File: config.mk
export PLATFORM = ihp-sg13g2
export DESIGN_NAME = dmem_arbiter
export DESIGN_NICKNAME = d
export VERILOG_FILES = /design/src/rtl/dmem_pkg.sv /design/src/rtl/dmem_arbiter_rr_arb2.sv /design/src/rtl/dmem_arbiter.sv
export SDC_FILE = /design/constraint.sdc
export NUM_CORES = 1
export LEC_CHECK = 0
export CAP_MARGIN = 15
export CORE_AREA = 20 20 165 168
export CTS_CLUSTER_SIZE = 5
export DETAILED_ROUTE_END_ITERATION = 10
export DIE_AREA = 0 0 185 188
export DONT_BUFFER_PORTS = 1
export PLACE_DENSITY = 0.4
export SYNTH_ARGS = -nofsm -noshare
export SYNTH_HDL_FRONTEND = slang
export SYNTH_SLANG_ARGS = --single-unit
export TNS_END_PERCENT = 5
File: constraint.sdc
create_clock -name clk -period 2.4 [get_ports clk]
set_input_delay 0.48 -clock clk [delete_from_list [all_inputs] [get_ports clk]]
set_output_delay 0.48 -clock clk [all_outputs]
set_load 0.005 [all_outputs]
File: src/rtl/dmem_pkg.sv
// dmem_pkg: constants and types shared by the data-memory arbiter slice.
//   DATA_W / ADDR_W : requester data and word-address widths
//   DEPTH / MEM_AW  : memory size in words and memory-side address width
//   port_id_t       : requester identity (MEM stage / loader)
//   state_t         : response FSM states
//   resp_tag_t      : response register contents
package dmem_pkg;

  localparam int DATA_W = 64;
  localparam int ADDR_W = 64;
  localparam int DEPTH  = 1024;
  localparam int MEM_AW = 10;

  typedef enum logic {
    PORT_MEM  = 1'b0,
    PORT_LOAD = 1'b1
  } port_id_t;

  typedef enum logic {
    S_IDLE = 1'b0,
    S_RESP = 1'b1
  } state_t;

  typedef struct packed {
    logic     valid;
    port_id_t port;
    logic     was_read;
    logic     oor;
  } resp_tag_t;

  // Full-width compare: upper address bits must never be dropped.
  function automatic logic addr_in_range(input logic [ADDR_W-1:0] addr);
    return addr < ADDR_W'(DEPTH);
  endfunction

endpackage

File: src/rtl/dmem_arbiter_rr_arb2.sv
// rr_arb2: 2-way round-robin arbiter.
//   clk, rst : clock, asynchronous active-high reset
//   i_req    : request vector, bit N = port N
//   o_gnt    : one-hot (or zero) grant vector, combinational
// The last-grant pointer resets to 1 so port 0 wins the first contest.
module rr_arb2 (
  input  logic       clk,
  input  logic       rst,
  input  logic [1:0] i_req,
  output logic [1:0] o_gnt
);

  logic r_last;
  logic w_win;
  logic w_any;

  // Contest goes to the port not granted last; a lone requester always wins.
  assign w_win = (i_req == 2'b11) ? ~r_last : i_req[1];
  assign w_any = (|i_req) && !rst;
  assign o_gnt = {w_any & w_win, w_any & ~w_win};

  always_ff @(posedge clk or posedge rst) begin
    if (rst) begin
      r_last <= 1'b1;
    end else if (|i_req) begin
      r_last <= w_win;
    end
  end

endmodule

File: src/rtl/dmem_arbiter.sv
// dmem_arbiter: shares the single data-memory port between the MEM stage
// (port 0) and the loader/debug port (port 1).
//   clk, rst                  : clock, asynchronous active-high reset
//   i_req/i_we/i_addr/i_wdata : per-port request, held until granted
//   o_gnt                     : per-port accept strobe (combinational)
//   o_rvalid/o_rdata/o_err    : per-port response, one cycle after accept
//   o_mem_*                   : memory access strobe, write enable, address, data
//   i_mem_rdata               : memory read data, one cycle after o_mem_en
module dmem_arbiter
  import dmem_pkg::*;
(
  input  logic              clk,
  input  logic              rst,
  input  logic              i_req0,
  input  logic              i_req1,
  input  logic              i_we0,
  input  logic              i_we1,
  input  logic [ADDR_W-1:0] i_addr0,
  input  logic [ADDR_W-1:0] i_addr1,
  input  logic [DATA_W-1:0] i_wdata0,
  input  logic [DATA_W-1:0] i_wdata1,
  output logic              o_gnt0,
  output logic              o_gnt1,
  output logic              o_rvalid0,
  output logic              o_rvalid1,
  output logic [DATA_W-1:0] o_rdata0,
  output logic [DATA_W-1:0] o_rdata1,
  output logic              o_err0,
  output logic              o_err1,
  output logic              o_mem_en,
  output logic              o_mem_we,
  output logic [MEM_AW-1:0] o_mem_addr,
  output logic [DATA_W-1:0] o_mem_wdata,
  input  logic [DATA_W-1:0] i_mem_rdata
);

  logic [1:0]        w_gnt;
  logic              w_acc;
  port_id_t          w_port;
  logic              w_we;
  logic [ADDR_W-1:0] w_addr;
  logic [DATA_W-1:0] w_wdata;
  logic              w_in_range;
  logic              w_mem_en;
  logic              w_resp;
  logic [DATA_W-1:0] w_rd;
  state_t            r_state;
  state_t            w_state_next;
  resp_tag_t         r_tag;
  resp_tag_t         w_tag_next;

  rr_arb2 u_arb (
    .clk   (clk),
    .rst   (rst),
    .i_req ({i_req1, i_req0}),
    .o_gnt (w_gnt)
  );

  assign o_gnt0 = w_gnt[0];
  assign o_gnt1 = w_gnt[1];

  // Winner's request fields; grant is one-hot so gnt[1] selects the port.
  assign w_acc      = |w_gnt;
  assign w_port     = port_id_t'(w_gnt[1]);
  assign w_we       = w_gnt[1] ? i_we1    : i_we0;
  assign w_addr     = w_gnt[1] ? i_addr1  : i_addr0;
  assign w_wdata    = w_gnt[1] ? i_wdata1 : i_wdata0;
  assign w_in_range = addr_in_range(w_addr);

  // Out-of-range accepts never touch the memory.
  assign w_mem_en    = w_acc && w_in_range;
  assign o_mem_en    = w_mem_en;
  assign o_mem_we    = w_mem_en && w_we;
  assign o_mem_addr  = w_mem_en ? w_addr[MEM_AW-1:0] : '0;
  assign o_mem_wdata = w_mem_en ? w_wdata : '0;

  always_comb begin
    w_tag_next = '0;
    if (w_acc) begin
      w_tag_next.valid    = 1'b1;
      w_tag_next.port     = w_port;
      w_tag_next.was_read = !w_we;
      w_tag_next.oor      = !w_in_range;
    end
  end

  // RESP holds while accepts keep arriving back-to-back.
  always_comb begin
    w_state_next = r_state;
    case (r_state)
      S_IDLE:  w_state_next = w_acc ? S_RESP : S_IDLE;
      S_RESP:  w_state_next = w_acc ? S_RESP : S_IDLE;
      default: w_state_next = S_IDLE;
    endcase
  end

  always_ff @(posedge clk or posedge rst) begin
    if (rst) begin
      r_state <= S_IDLE;
      r_tag   <= '0;
    end else begin
      r_state <= w_state_next;
      r_tag   <= w_tag_next;
    end
  end

  assign w_resp = (r_state == S_RESP) && r_tag.valid;
  // Only in-range reads carry memory data; write acks and errors return zero.
  assign w_rd   = (r_tag.was_read && !r_tag.oor) ? i_mem_rdata : '0;

  assign o_rvalid0 = w_resp && (r_tag.port == PORT_MEM);
  assign o_rvalid1 = w_resp && (r_tag.port == PORT_LOAD);
  assign o_rdata0  = o_rvalid0 ? w_rd : '0;
  assign o_rdata1  = o_rvalid1 ? w_rd : '0;
  assign o_err0    = o_rvalid0 && r_tag.oor;
  assign o_err1    = o_rvalid1 && r_tag.oor;

endmodule
Word-level counts from Yosys, hierarchy flattened
Cells that the tools add are included.

$lt $le $gt $ge: 1. Equal/unequal tests: 1. Mux-type cells: 11. Bitwise operators: 5. Reductions and logical operators: 15.

Operators by type and width (number): $mux 64 (6); $lt 64x11->1 const B (1); $mux 10 (1); $logic_and 1x1->1 (9); $logic_not 1->1 (4); $mux 4 (1); $reduce_or 2->1 (2); $mux 1 (3); $not 1->1 (3); $and 1x1->1 (2); $eq 2x2->1 const B (1).

Flip-flop bits (word level): 6. Bits of input ports: 326. Output and inout port bits: 210. Logic and storage cells: 39.

Logic depth before layout (Yosys ltp)
Gate-level depths: netlist (run 1).

Word-level depth: 7. Depth in mapped cells: 9. Mapped depth without buffers: 5.

Cells and area by module
From an unflattened synthesis (run 1), not the netlist that was laid out.

Cells, all modules: 388. Area total of the unflattened synthesis: 4212.0 um2.

By module, submodules not included: dmem_arbiter (instances 1, cells an instance 380, area each 4101.3 um2, seq. area each 196.0 um2); rr_arb2 (instances 1, cells an instance 8, area each 110.7 um2, seq. area each 49.0 um2).

Worst setup path after synthesis (run 1)
Ideal clock, no wire load.

Kind: input to output. Start point: input i_addr1[51]. End point: output o_mem_wdata[25]. Arrival time: 1.343 ns. Data required time: 1.920 ns. Slack: 0.577 ns. Cell stages on the path: 8. Path buffers: 3. Cell sequence: nor4_2 nand4_1 nor4_2 a21o_2 buf_8 buf_16 buf_16 and3_1.

Longest elaborated chain between the ends: 4.

RTL lines: start, declared (line dmem_arbiter.sv:19) `input logic [ADDR_W-1:0] i_addr1,`; $mux 64 (line dmem_arbiter.sv:66) `assign w_addr = w_gnt[1] ? i_addr1 : i_addr0;`; $lt 64x11->1 (line dmem_pkg.sv:33) `return addr < ADDR_W'(DEPTH);`; $logic_and 1x1->1 (line dmem_arbiter.sv:71) `assign w_mem_en = w_acc && w_in_range;`; $mux 64 (line dmem_arbiter.sv:75) `assign o_mem_wdata = w_mem_en ? w_wdata : '0;`; end, declared (line dmem_arbiter.sv:33) `output logic [DATA_W-1:0] o_mem_wdata,`.

No other way between the ends.

Final worst setup path (run 1)
Start point: input i_req1. End point: output o_mem_wdata[31].

Longest elaborated chain between the ends: 7. Elaborated cells on any way between the ends: 13. Classes of those cells: order compare (1); eq/ne (1); mux (4); bitwise (3); reduce/logical (4).

RTL lines: start, declared (line dmem_arbiter.sv:15) `input logic i_req1,`; $eq 2x2->1 / $reduce_or 2->1 (equally long branches) (line dmem_arbiter_rr_arb2.sv:18, dmem_arbiter_rr_arb2.sv:19); $mux 1 / $logic_and 1x1->1 (equally long branches) (line dmem_arbiter_rr_arb2.sv:18, dmem_arbiter_rr_arb2.sv:19); $and 1x1->1 / $not 1->1 (equally long branches) (line dmem_arbiter_rr_arb2.sv:20) `assign o_gnt = {w_any & w_win, w_any & ~w_win};`; $mux 64 / $and 1x1->1 (equally long branches) (line dmem_arbiter.sv:66, dmem_arbiter_rr_arb2.sv:20); $lt 64x11->1 / $reduce_or 2->1 (equally long branches) (line dmem_pkg.sv:33, dmem_arbiter.sv:63); $logic_and 1x1->1 (line dmem_arbiter.sv:71); $mux 64 (*) (line dmem_arbiter.sv:75).

Mark *: on every way between the ends. The rest lies on a longest branch, timed or not.

==> results of run 1 <==
-- how the worst min path moves through the flow --
stage	from	endpoint	slack, ns
final	u_arb.r_last	u_arb.r_last	0.30
after global routing	u_arb.r_last	u_arb.r_last	0.35
after CTS	u_arb.r_last	u_arb.r_last	0.30
after detailed placement	u_arb.r_last	u_arb.r_last	0.30
after global placement	u_arb.r_last	u_arb.r_last	0.30
after floorplan	u_arb.r_last	u_arb.r_last	0.28
-- registers in the layout, summed over array words and instances, names as in the netlist --
name / flops
u_arb.r_last: 1
r_state: 1
r_tag: 3
-- synth_stat cells, drive strengths merged --
library cell / count / area share, %
nor3: 2 / 0.50
o21ai: 1 / 0.18
buf: 40 / 12
mux2: 75 / 27
and2: 133 / 24
nand4: 7 / 1.5
and3: 75 / 19
nand2: 2 / 0.29
a21o: 1 / 0.29
nor2: 7 / 1.0
nor2b: 2 / 0.36
inv: 3 / 0.32
nand2b: 2 / 0.47
nor4: 27 / 8.6
dfrbpq: 5 / 4.9
a21oi: 2 / 0.36
-- cell type report --
| cell class | instances | area (sq um) |
|---|---|---|
| fill | 1461 | 15590 |
| multi-input combinational | 336 | 4208 |
| timing repair buffer | 64 | 613.3 |
| sequential | 5 | 244.9 |
| clock buffer | 3 | 70.76 |
| inverter | 3 | 16.33 |
| clock inverter | 1 | 5.443 |
-- logic make-up (layout without fill, tap and decap cells) --
group	after synthesis	count (layout)	share of synthesized area, %
muxes	75	75	26.95
and+or+nand+nor	257	257	55.52
AOI/OAI and AO/OA	4	4	0.8264
buffers and inverters	43	71	11.86
DFF	5	5	4.851
-- what timing repair did --
action,in CTS,in global routing
endpoints found under the hold margin,0,0
endpoints found under the setup margin,0,5
gates resized for setup,0,1
-- through the flow --
step           utilization [%]  cell area (sq um)
5_1_grt                  24.86               5158
6_report                 24.86               5158
4_1_cts                  24.85               5157
2_1_floorplan                -               5049
3_5_place_dp             24.48               5080
3_3_place_gp             24.41               5066
-- power by group --
part	switching, uW	internal [uW]
logic	72.3	105
clock network	27.0	92.7
registers	2.65	119
total	102	317
-- cells in the final DEF (no fill, tap or decap) --
cell type  instances
and3_1            75
buf_1             52
and2_2             1
nor4_1            14
nand2_1            2
buf_8             11
nor2b_1            2
nand4_1            7
nand2b_1           1
dfrbpq_1           5
nor2_1             7
inv_1              4
a21o_2             1
nor3_2             1
nor4_2            13
nand2b_2           1
a21oi_1            2
o21ai_1            1
mux2_1            75
buf_2              2
buf_4              2
and2_1           132
nor3_1             1
-- layer usage --
metal   share of wire [%]  routed length, microns  vias to the layer above
Metal3                 49                   12140                      121
Metal5              0.028                       7                        -
Metal4                3.0                     731                        4
Metal2                 48                   11740                     1557
Metal1                  -                       -                     1399
==> flow_summary.ini, run 1 <==
[critical_path]
required_ns = 1.92
crit_end = o_mem_wdata[31]
reg2reg_depth = 7
worstPathArrival_ns = 1.73
critPathBufInv = 5
crit_type = in -> out
slowest_delay_ns = 0.21
crit_chain = nor2b_1, and2_2, buf_8, buf_8, buf_4, buf_4, buf_1, mux2_1, and3_1
crit_family = buffers and inverters
endpoint_kind = output port
reg2reg_to = r_tag[0]
cp_max_fo = 8
r2r_slack_ns = 1.16
cp-start-kind = input port
critPathLaunch = i_req1
r2r_start = u_arb.r_last
cp.depth = 9
slowest_stage = mux2_1

[yosys]
ys_seq_area_share_pct = 4.851
avgSynthCellArea_sq_um = 13.15
ys_types = 23
synthCells = 384
ys_warn_count = 1
syn-num-nets = 710
syn-cell-area_sq_um = 5049
synth_seq_cells = 5

[clock_tree]
root_buffer = buf_8
cts_setup_buffers = 0
path_clk_slew_ns = 0.02
numClockSinks = 5
cts_max_level = 1
clk_path_buf_depth = 2
clk-insertion-delay-late_ns = 0.12
cts_tree = built
cts_inserted_buffers = 3
postCtsHoldBufs = 0

[grt]
use_metal3_pct = 14.42
metal2_usage_pct = 20.16
grt_util_metal4_pct = 0.3045
top_usage_layer = Metal2
antenna_found_initial = 0
grt_pass1_vias = 2996
grt.total_usage_pct = 8.579
grt_max_degree = 9
grt_pass1_wl_microns = 32150
overflow = 0

[floorplanning]
row_count = 38
die_h_microns = 188
dieArea_sq_um = 34780
num_tap_cells = 0
num_io_pins = 536
initial_utilization_pct = 24.33
fp.dieW_microns = 185
core_sq_um = 20750

[drt]
vias_per_cell = 7.478
final_antenna_net_count = 0
drcViolationCount = 0
drtIter0Drc = 194
wirelength_microns = 24610
wl_per_cell_microns = 59.74
vias = 3081
dr.pass1.iters = 4

[timing]
setup_viol = 0
min_period_ns = 2.206
setup_slack_ns = 0.1942
rsz0062_at_grt = no
slew_headroom_pct = 87.74
hold-worst-slack_ns = 0.3038
fmax_mhz = 453.4
fanout_violations = 0
fin_crit_sh_pct = 91.91
worst_pin_slew_ns = 0.3073
finalClockSkew_ns = 0.001439
tns_ns = 0
finalMaxSlewViolations = 0
finalHoldViolCount = 0

[finish]
antennaDiodeCount = 0
fin_nets = 739
post_layout_nonfiller_instances = 412
syn_to_final_growth_pct = 2.156
layout-drive-gt1-share_pct = 7.767

[run]
drv_cap = 0

[place]
globalplace.congestion = 0.6890
place_ws_ns = 0.1177
port_buffers = 0
dp_hpwl_microns = 23120
numPlacedInstances = 408

[min_path]
hp-class = reg -> reg
hold_path_depth = 1

[power_and_ir_drop]
power_uw = 420.3
leakage_uw = 0.9911
power_density_nw_per_um2 = 81.48
ir_drop_mv = 1.411

[run_status]
status = completed
No activity file was read; power rests on OpenSTA's default activity.
==> run 2, diff against run 1 <==
PLACE_DENSITY = 0.39   (was 0.4)
==> run 2 against run 1 <==
Effect of this change:
- design area is 0.60% lower
- utilization is 0.15 points lower
- critical path type unchanged
- global-route usage is 0.26 points lower
==> flow_summary.ini, run 2 (same netlist as run 1, synthesis figures left out) <==
[run_status]
status = completed

[clock_tree]
postCtsHoldBufs = 0
cts_setup_buffers = 0
cts-resized-gates = 0
clk_path_buf_depth = 2
cts_tree = built
numClockSinks = 5
cts_max_level = 1
root_buffer = buf_8
clk-insertion-delay-late_ns = 0.12
cts_inserted_buffers = 3
path_clk_slew_ns = 0.02

[critical_path]
r2r_slack_ns = 1.17
reg2reg_to = r_tag[1]
required_ns = 1.92
endpoint_kind = output port
crit_family = buffers and inverters
crit_type = in -> out
crit_chain = nor2b_1, and2_1, buf_2, buf_2, buf_2, buf_1, mux2_1, and3_1
critPathBufInv = 4
cpMostUsedCell = buf_2
cp.depth = 8
slowest_delay_ns = 0.21
reg2reg_depth = 6
worstPathArrival_ns = 1.71
cp-start-kind = input port
r2r_start = u_arb.r_last
cp_max_fo = 8
slowest_stage = mux2_1

[timing]
fmax_mhz = 457.0
min_period_ns = 2.188
finalClockSkew_ns = 0.0007604
fanout_violations = 0
fin_crit_sh_pct = 91.18
rsz0062_at_grt = no
tns_ns = 0
finalMaxSlewViolations = 0
slew_headroom_pct = 88.72
worst_pin_slew_ns = 0.2828
setup_slack_ns = 0.2117
finalHoldViolCount = 0
setup_viol = 0

[finish]
top_regs = r_tag (3), r_state (1), u_arb.r_last (1)
post_layout_nonfiller_instances = 414
regMostFlops = r_tag
layout-drive-gt1-share_pct = 8.213
largest_reg_flops = 3
antennaDiodeCount = 0
final_util_pct = 24.71
fin_nets = 741
nFillCells = 1452
layout_common_cells = 133 x and2_1, 75 x mux2_1, 75 x and3_1
final_common_cell = and2_1
syn_to_final_growth_pct = 1.545
finalInstanceArea_sq_um = 5127

[min_path]
min_to = u_arb.r_last
hp-class = reg -> reg
min-delay-start = u_arb.r_last
hold_path_depth = 1

[grt]
grt_pass1_wl_microns = 31330
grt_pass1_vias = 3055
antenna_found_initial = 0
overflow = 0
grt_max_degree = 9
grt.total_usage_pct = 8.323

[drt]
dr.pass1.iters = 4
wirelength_microns = 23950
route.metal3.wl_microns = 11990
wl_metal2_microns = 11270
vias = 3046
final_antenna_net_count = 0
drtIter0Drc = 158
wl_per_cell_microns = 57.85
drcViolationCount = 0
highest_layer = Metal4
vias_per_cell = 7.357
wl_metal4_microns = 683

[floorplanning]
num_tap_cells = 0
row_count = 38
dieArea_sq_um = 34780
initial_utilization_pct = 24.33
core_sq_um = 20750
num_io_pins = 536
die_h_microns = 188
fp.dieW_microns = 185

[place]
dpl_cell_area_sq_um = 5051
port_buffers = 0
dp_hpwl_microns = 22540
globalplace.congestion = 0.7276
place_ws_ns = 0.1782
numPlacedInstances = 410

[run]
drv_cap = 0

[power_and_ir_drop]
leakage_uw = 0.9963
power_density_nw_per_um2 = 81.67
ir_drop_mv = 1.687
[run 2: changes by cell type in the layout (fill, tap and decap cells not counted), sizes merged]
cell / before / now
buf: 67 / 69
[run 2: worst max path at each step]
stage	to	slack [ns]	startpoint
after floorplan	o_mem_wdata[25]	0.58	i_addr1[51]
after global placement	o_mem_addr[7]	0.29	i_req1
after detailed placement	o_mem_addr[2]	0.18	i_req1
after CTS	o_mem_addr[2]	0.18	i_req1
after global routing	o_mem_wdata[18]	0.07	i_req1
final	o_mem_addr[2]	0.21	i_req1
[run 2: through the flow]
step | total power, uW | hold slack, ns
after global placement | 296.1 | 0.2968
after global routing | 440.3 | 0.3433
after CTS | 423.0 | 0.3053
after detailed placement | 298.3 | 0.2987
final | 418.8 | 0.3010
after floorplan | 261.8 | 0.2751
[run 2: layout make-up]
class / instances / area [sq um] / area share, %
Clock buffer: 3 / 70.76 / 1.380
Inverter: 3 / 16.33 / 0.3185
Multi-Input combinational cell: 336 / 4206 / 82.02
Timing Repair Buffer: 66 / 584.2 / 11.39
Clock inverter: 1 / 5.443 / 0.1062
Sequential cell: 5 / 244.9 / 4.777
[run 2: layer usage]
layer	vias up	GRT usage (%)
Metal1	1407	-
Metal2	1530	19.21
Metal3	109	14.21
Metal4	0	0.3680
Metal5	-	0
[run 2: worst register-to-register path, delay by kind of cell (launching register included)]
kind | cells | stage delay (ns)
and+or+nand+nor | 3 | 0.36
buffers and inverters | 2 | 0.35
DFF | 1 | 0.20
muxes | 1 | 0.20
[run 2: where the power goes]
| part | switching [uW] | internal, uW | total [uW] |
|---|---|---|---|
| Sequential | 2.78 | 119 | 122 |
| Combinational | 72.4 | 102 | 174 |
| Clock | 28.7 | 92.8 | 122 |
==> run 3, diff against run 2 <==
PLACE_DENSITY = 0.35   (was 0.39)
SYNTH_HIERARCHICAL = 1   (was not set)
==> run 3 against run 2 <==
Effect of this change:
- area after synthesis down 17%
- maximum frequency down 3.0%
- critical path depth up 4
- routed wire length down 3.6%
- sequential share of layout area up 0.66 points
- via count down 0.16%
- non-clock buffer count down 1
- setup slack worse by 0.069 ns
- worst hold slack worse by 0.0015 ns
- critical endpoint is now o_mem_wdata[7]
- largest cell class unchanged
- highest routed layer unchanged
==> flow_summary.ini, run 3 <==
[run_status]
status = completed

[yosys]
synth_top_area_cell = and2_1
syn-num-nets = 714
synth_commonest_cells = 133 x and2_1, 76 x a22oi_1, 46 x nor2b_1
ys_seq_area_share_pct = 5.815
synthCells = 388
avgSynthCellArea_sq_um = 10.86
ys_warn_count = 4
netlist_top_cells_area = and2_1 29%, a22oi_1 20%, nor2b_1 9.9%
syn-cell-area_sq_um = 4215
ys_types = 23
synth_seq_cells = 5
synth_ff_type = dfrbpq_1
synthMostInstantiatedCell = and2_1
synth_top_area_share_pct = 28.65

[drt]
wirelength_microns = 23090
final_antenna_net_count = 0
vias = 3041
vias_per_cell = 7.293
wl_per_cell_microns = 55.38
drcViolationCount = 0
dr.pass1.iters = 4
drtIter0Drc = 187

[timing]
finalClockSkew_ns = 0.001850
min_period_ns = 2.257
setup_viol = 0
fin_crit_sh_pct = 94.04
rsz0062_at_grt = yes
fmax_mhz = 443.1
fanout_violations = 0
worst_pin_slew_ns = 0.3089
slew_headroom_pct = 87.68
tns_ns = 0
finalHoldViolCount = 0
hold-worst-slack_ns = 0.2995
finalMaxSlewViolations = 0

[place]
globalplace.congestion = 0.7004
dp_hpwl_microns = 21710
port_buffers = 0
numPlacedInstances = 411

[floorplanning]
core_sq_um = 20750
initial_utilization_pct = 20.31
fp.dieW_microns = 185
die_h_microns = 188
num_tap_cells = 0
dieArea_sq_um = 34780
row_count = 38
num_io_pins = 536

[finish]
layout_common_cells = 133 x and2_1, 76 x a22oi_1, 41 x nor2b_2
layout-drive-gt1-share_pct = 17.75
antennaDiodeCount = 0
syn_to_final_growth_pct = 6.888
post_layout_nonfiller_instances = 417
largest_reg_flops = 3
fin_nets = 744
top_regs = r_tag (3), r_state (1), u_arb/r_last (1)
regMostFlops = r_tag
final_common_cell = and2_1

[power_and_ir_drop]
power_density_nw_per_um2 = 83.68
leakage_uw = 1.032
ir_drop_mv = 0.8991

[grt]
grt_pass1_wl_microns = 30260
grt_pass1_vias = 2956
antenna_found_initial = 0
grt.total_usage_pct = 8.030
overflow = 0
grt_max_degree = 9

[clock_tree]
clk_path_buf_depth = 2
clk-insertion-delay-late_ns = 0.12
cts_max_level = 1
postCtsHoldBufs = 0
numClockSinks = 5
cts_tree = built
path_clk_slew_ns = 0.02
root_buffer = buf_8
cts_inserted_buffers = 3

[run]
drv_cap = 0

[critical_path]
worstPathArrival_ns = 1.78
crit_type = in -> out
cp-start-kind = input port
endpoint_kind = output port
required_ns = 1.92
cp_max_fo = 8
reg2reg_depth = 11

[min_path]
hold_path_depth = 1
hp-class = reg -> reg
[run 3: layout make-up]
cell class / instances / area [sq um]
Multi-Input combinational cell: 338 / 3440
Fill cell: 1506 / 16250
Clock buffer: 3 / 70.76
Clock inverter: 1 / 5.443
Sequential cell: 5 / 244.9
Inverter: 5 / 29.03
Timing Repair Buffer: 65 / 714.9
[run 3: what timing repair did]
item	CTS	global route
setup buffers	0	2
gates resized for setup	0	18
endpoints found under the setup margin	0	49
[run 3: cell families after synthesis]
| family | synth area share, % |
|---|---|
| flops | 5.815 |
| buf+inv | 13.53 |
| compound gates | 20.44 |
| simple gates | 60.22 |
[run 3: routing by layer]
metal   up-vias  track usage [%]  routed length (microns)
Metal5        -                0                        0
Metal4        0           0.1015                      796
Metal3      135            13.46                    11210
Metal2     1490            19.11                    11090
Metal1     1416                -                        -
[run 3: critical path: stages]
cell,delay [ns]
nand2b_1,0.04
and3_2,0.12
nor4_2,0.14
and4_1,0.18
nand4_1,0.12
a22oi_1,0.16
buf_8,0.11
buf_8,0.08
buf_8,0.07
buf_8,0.07
buf_8,0.07
nor2b_1,0.13
[run 3: power by group]
part	switching, uW	internal, uW
clock network	28.5	92.7
logic	73.5	55.5
registers	4.16	122
[run 3: final timing paths]
path                              start              to  slack [ns]
hold / removal             u_arb/r_last    u_arb/r_last        0.30
hold reg to reg            u_arb/r_last    u_arb/r_last        0.30
setup reg to reg           u_arb/r_last        r_tag[0]        0.85
setup / recovery                 i_req0  o_mem_wdata[7]        0.14
max in group asynchronous           rst        r_tag[0]        1.79
min in group asynchronous           rst    u_arb/r_last        0.56
[run 3: metrics by stage]
| stage | utilization (%) | instance area (sq um) | total power [uW] | setup WS, ns |
|---|---|---|---|---|
| after global routing | 21.71 | 4505 | 399.1 | -0.006970 |
| after CTS | 21.36 | 4433 | 378.8 | 0.0008851 |
| final | 21.71 | 4505 | 377.0 | 0.1432 |
| after floorplan | - | 4215 | 213.6 | 0.3410 |
| after global placement | 20.99 | 4356 | 253.7 | 0.03944 |
| after detailed placement | 20.99 | 4356 | 254.9 | 0.006153 |
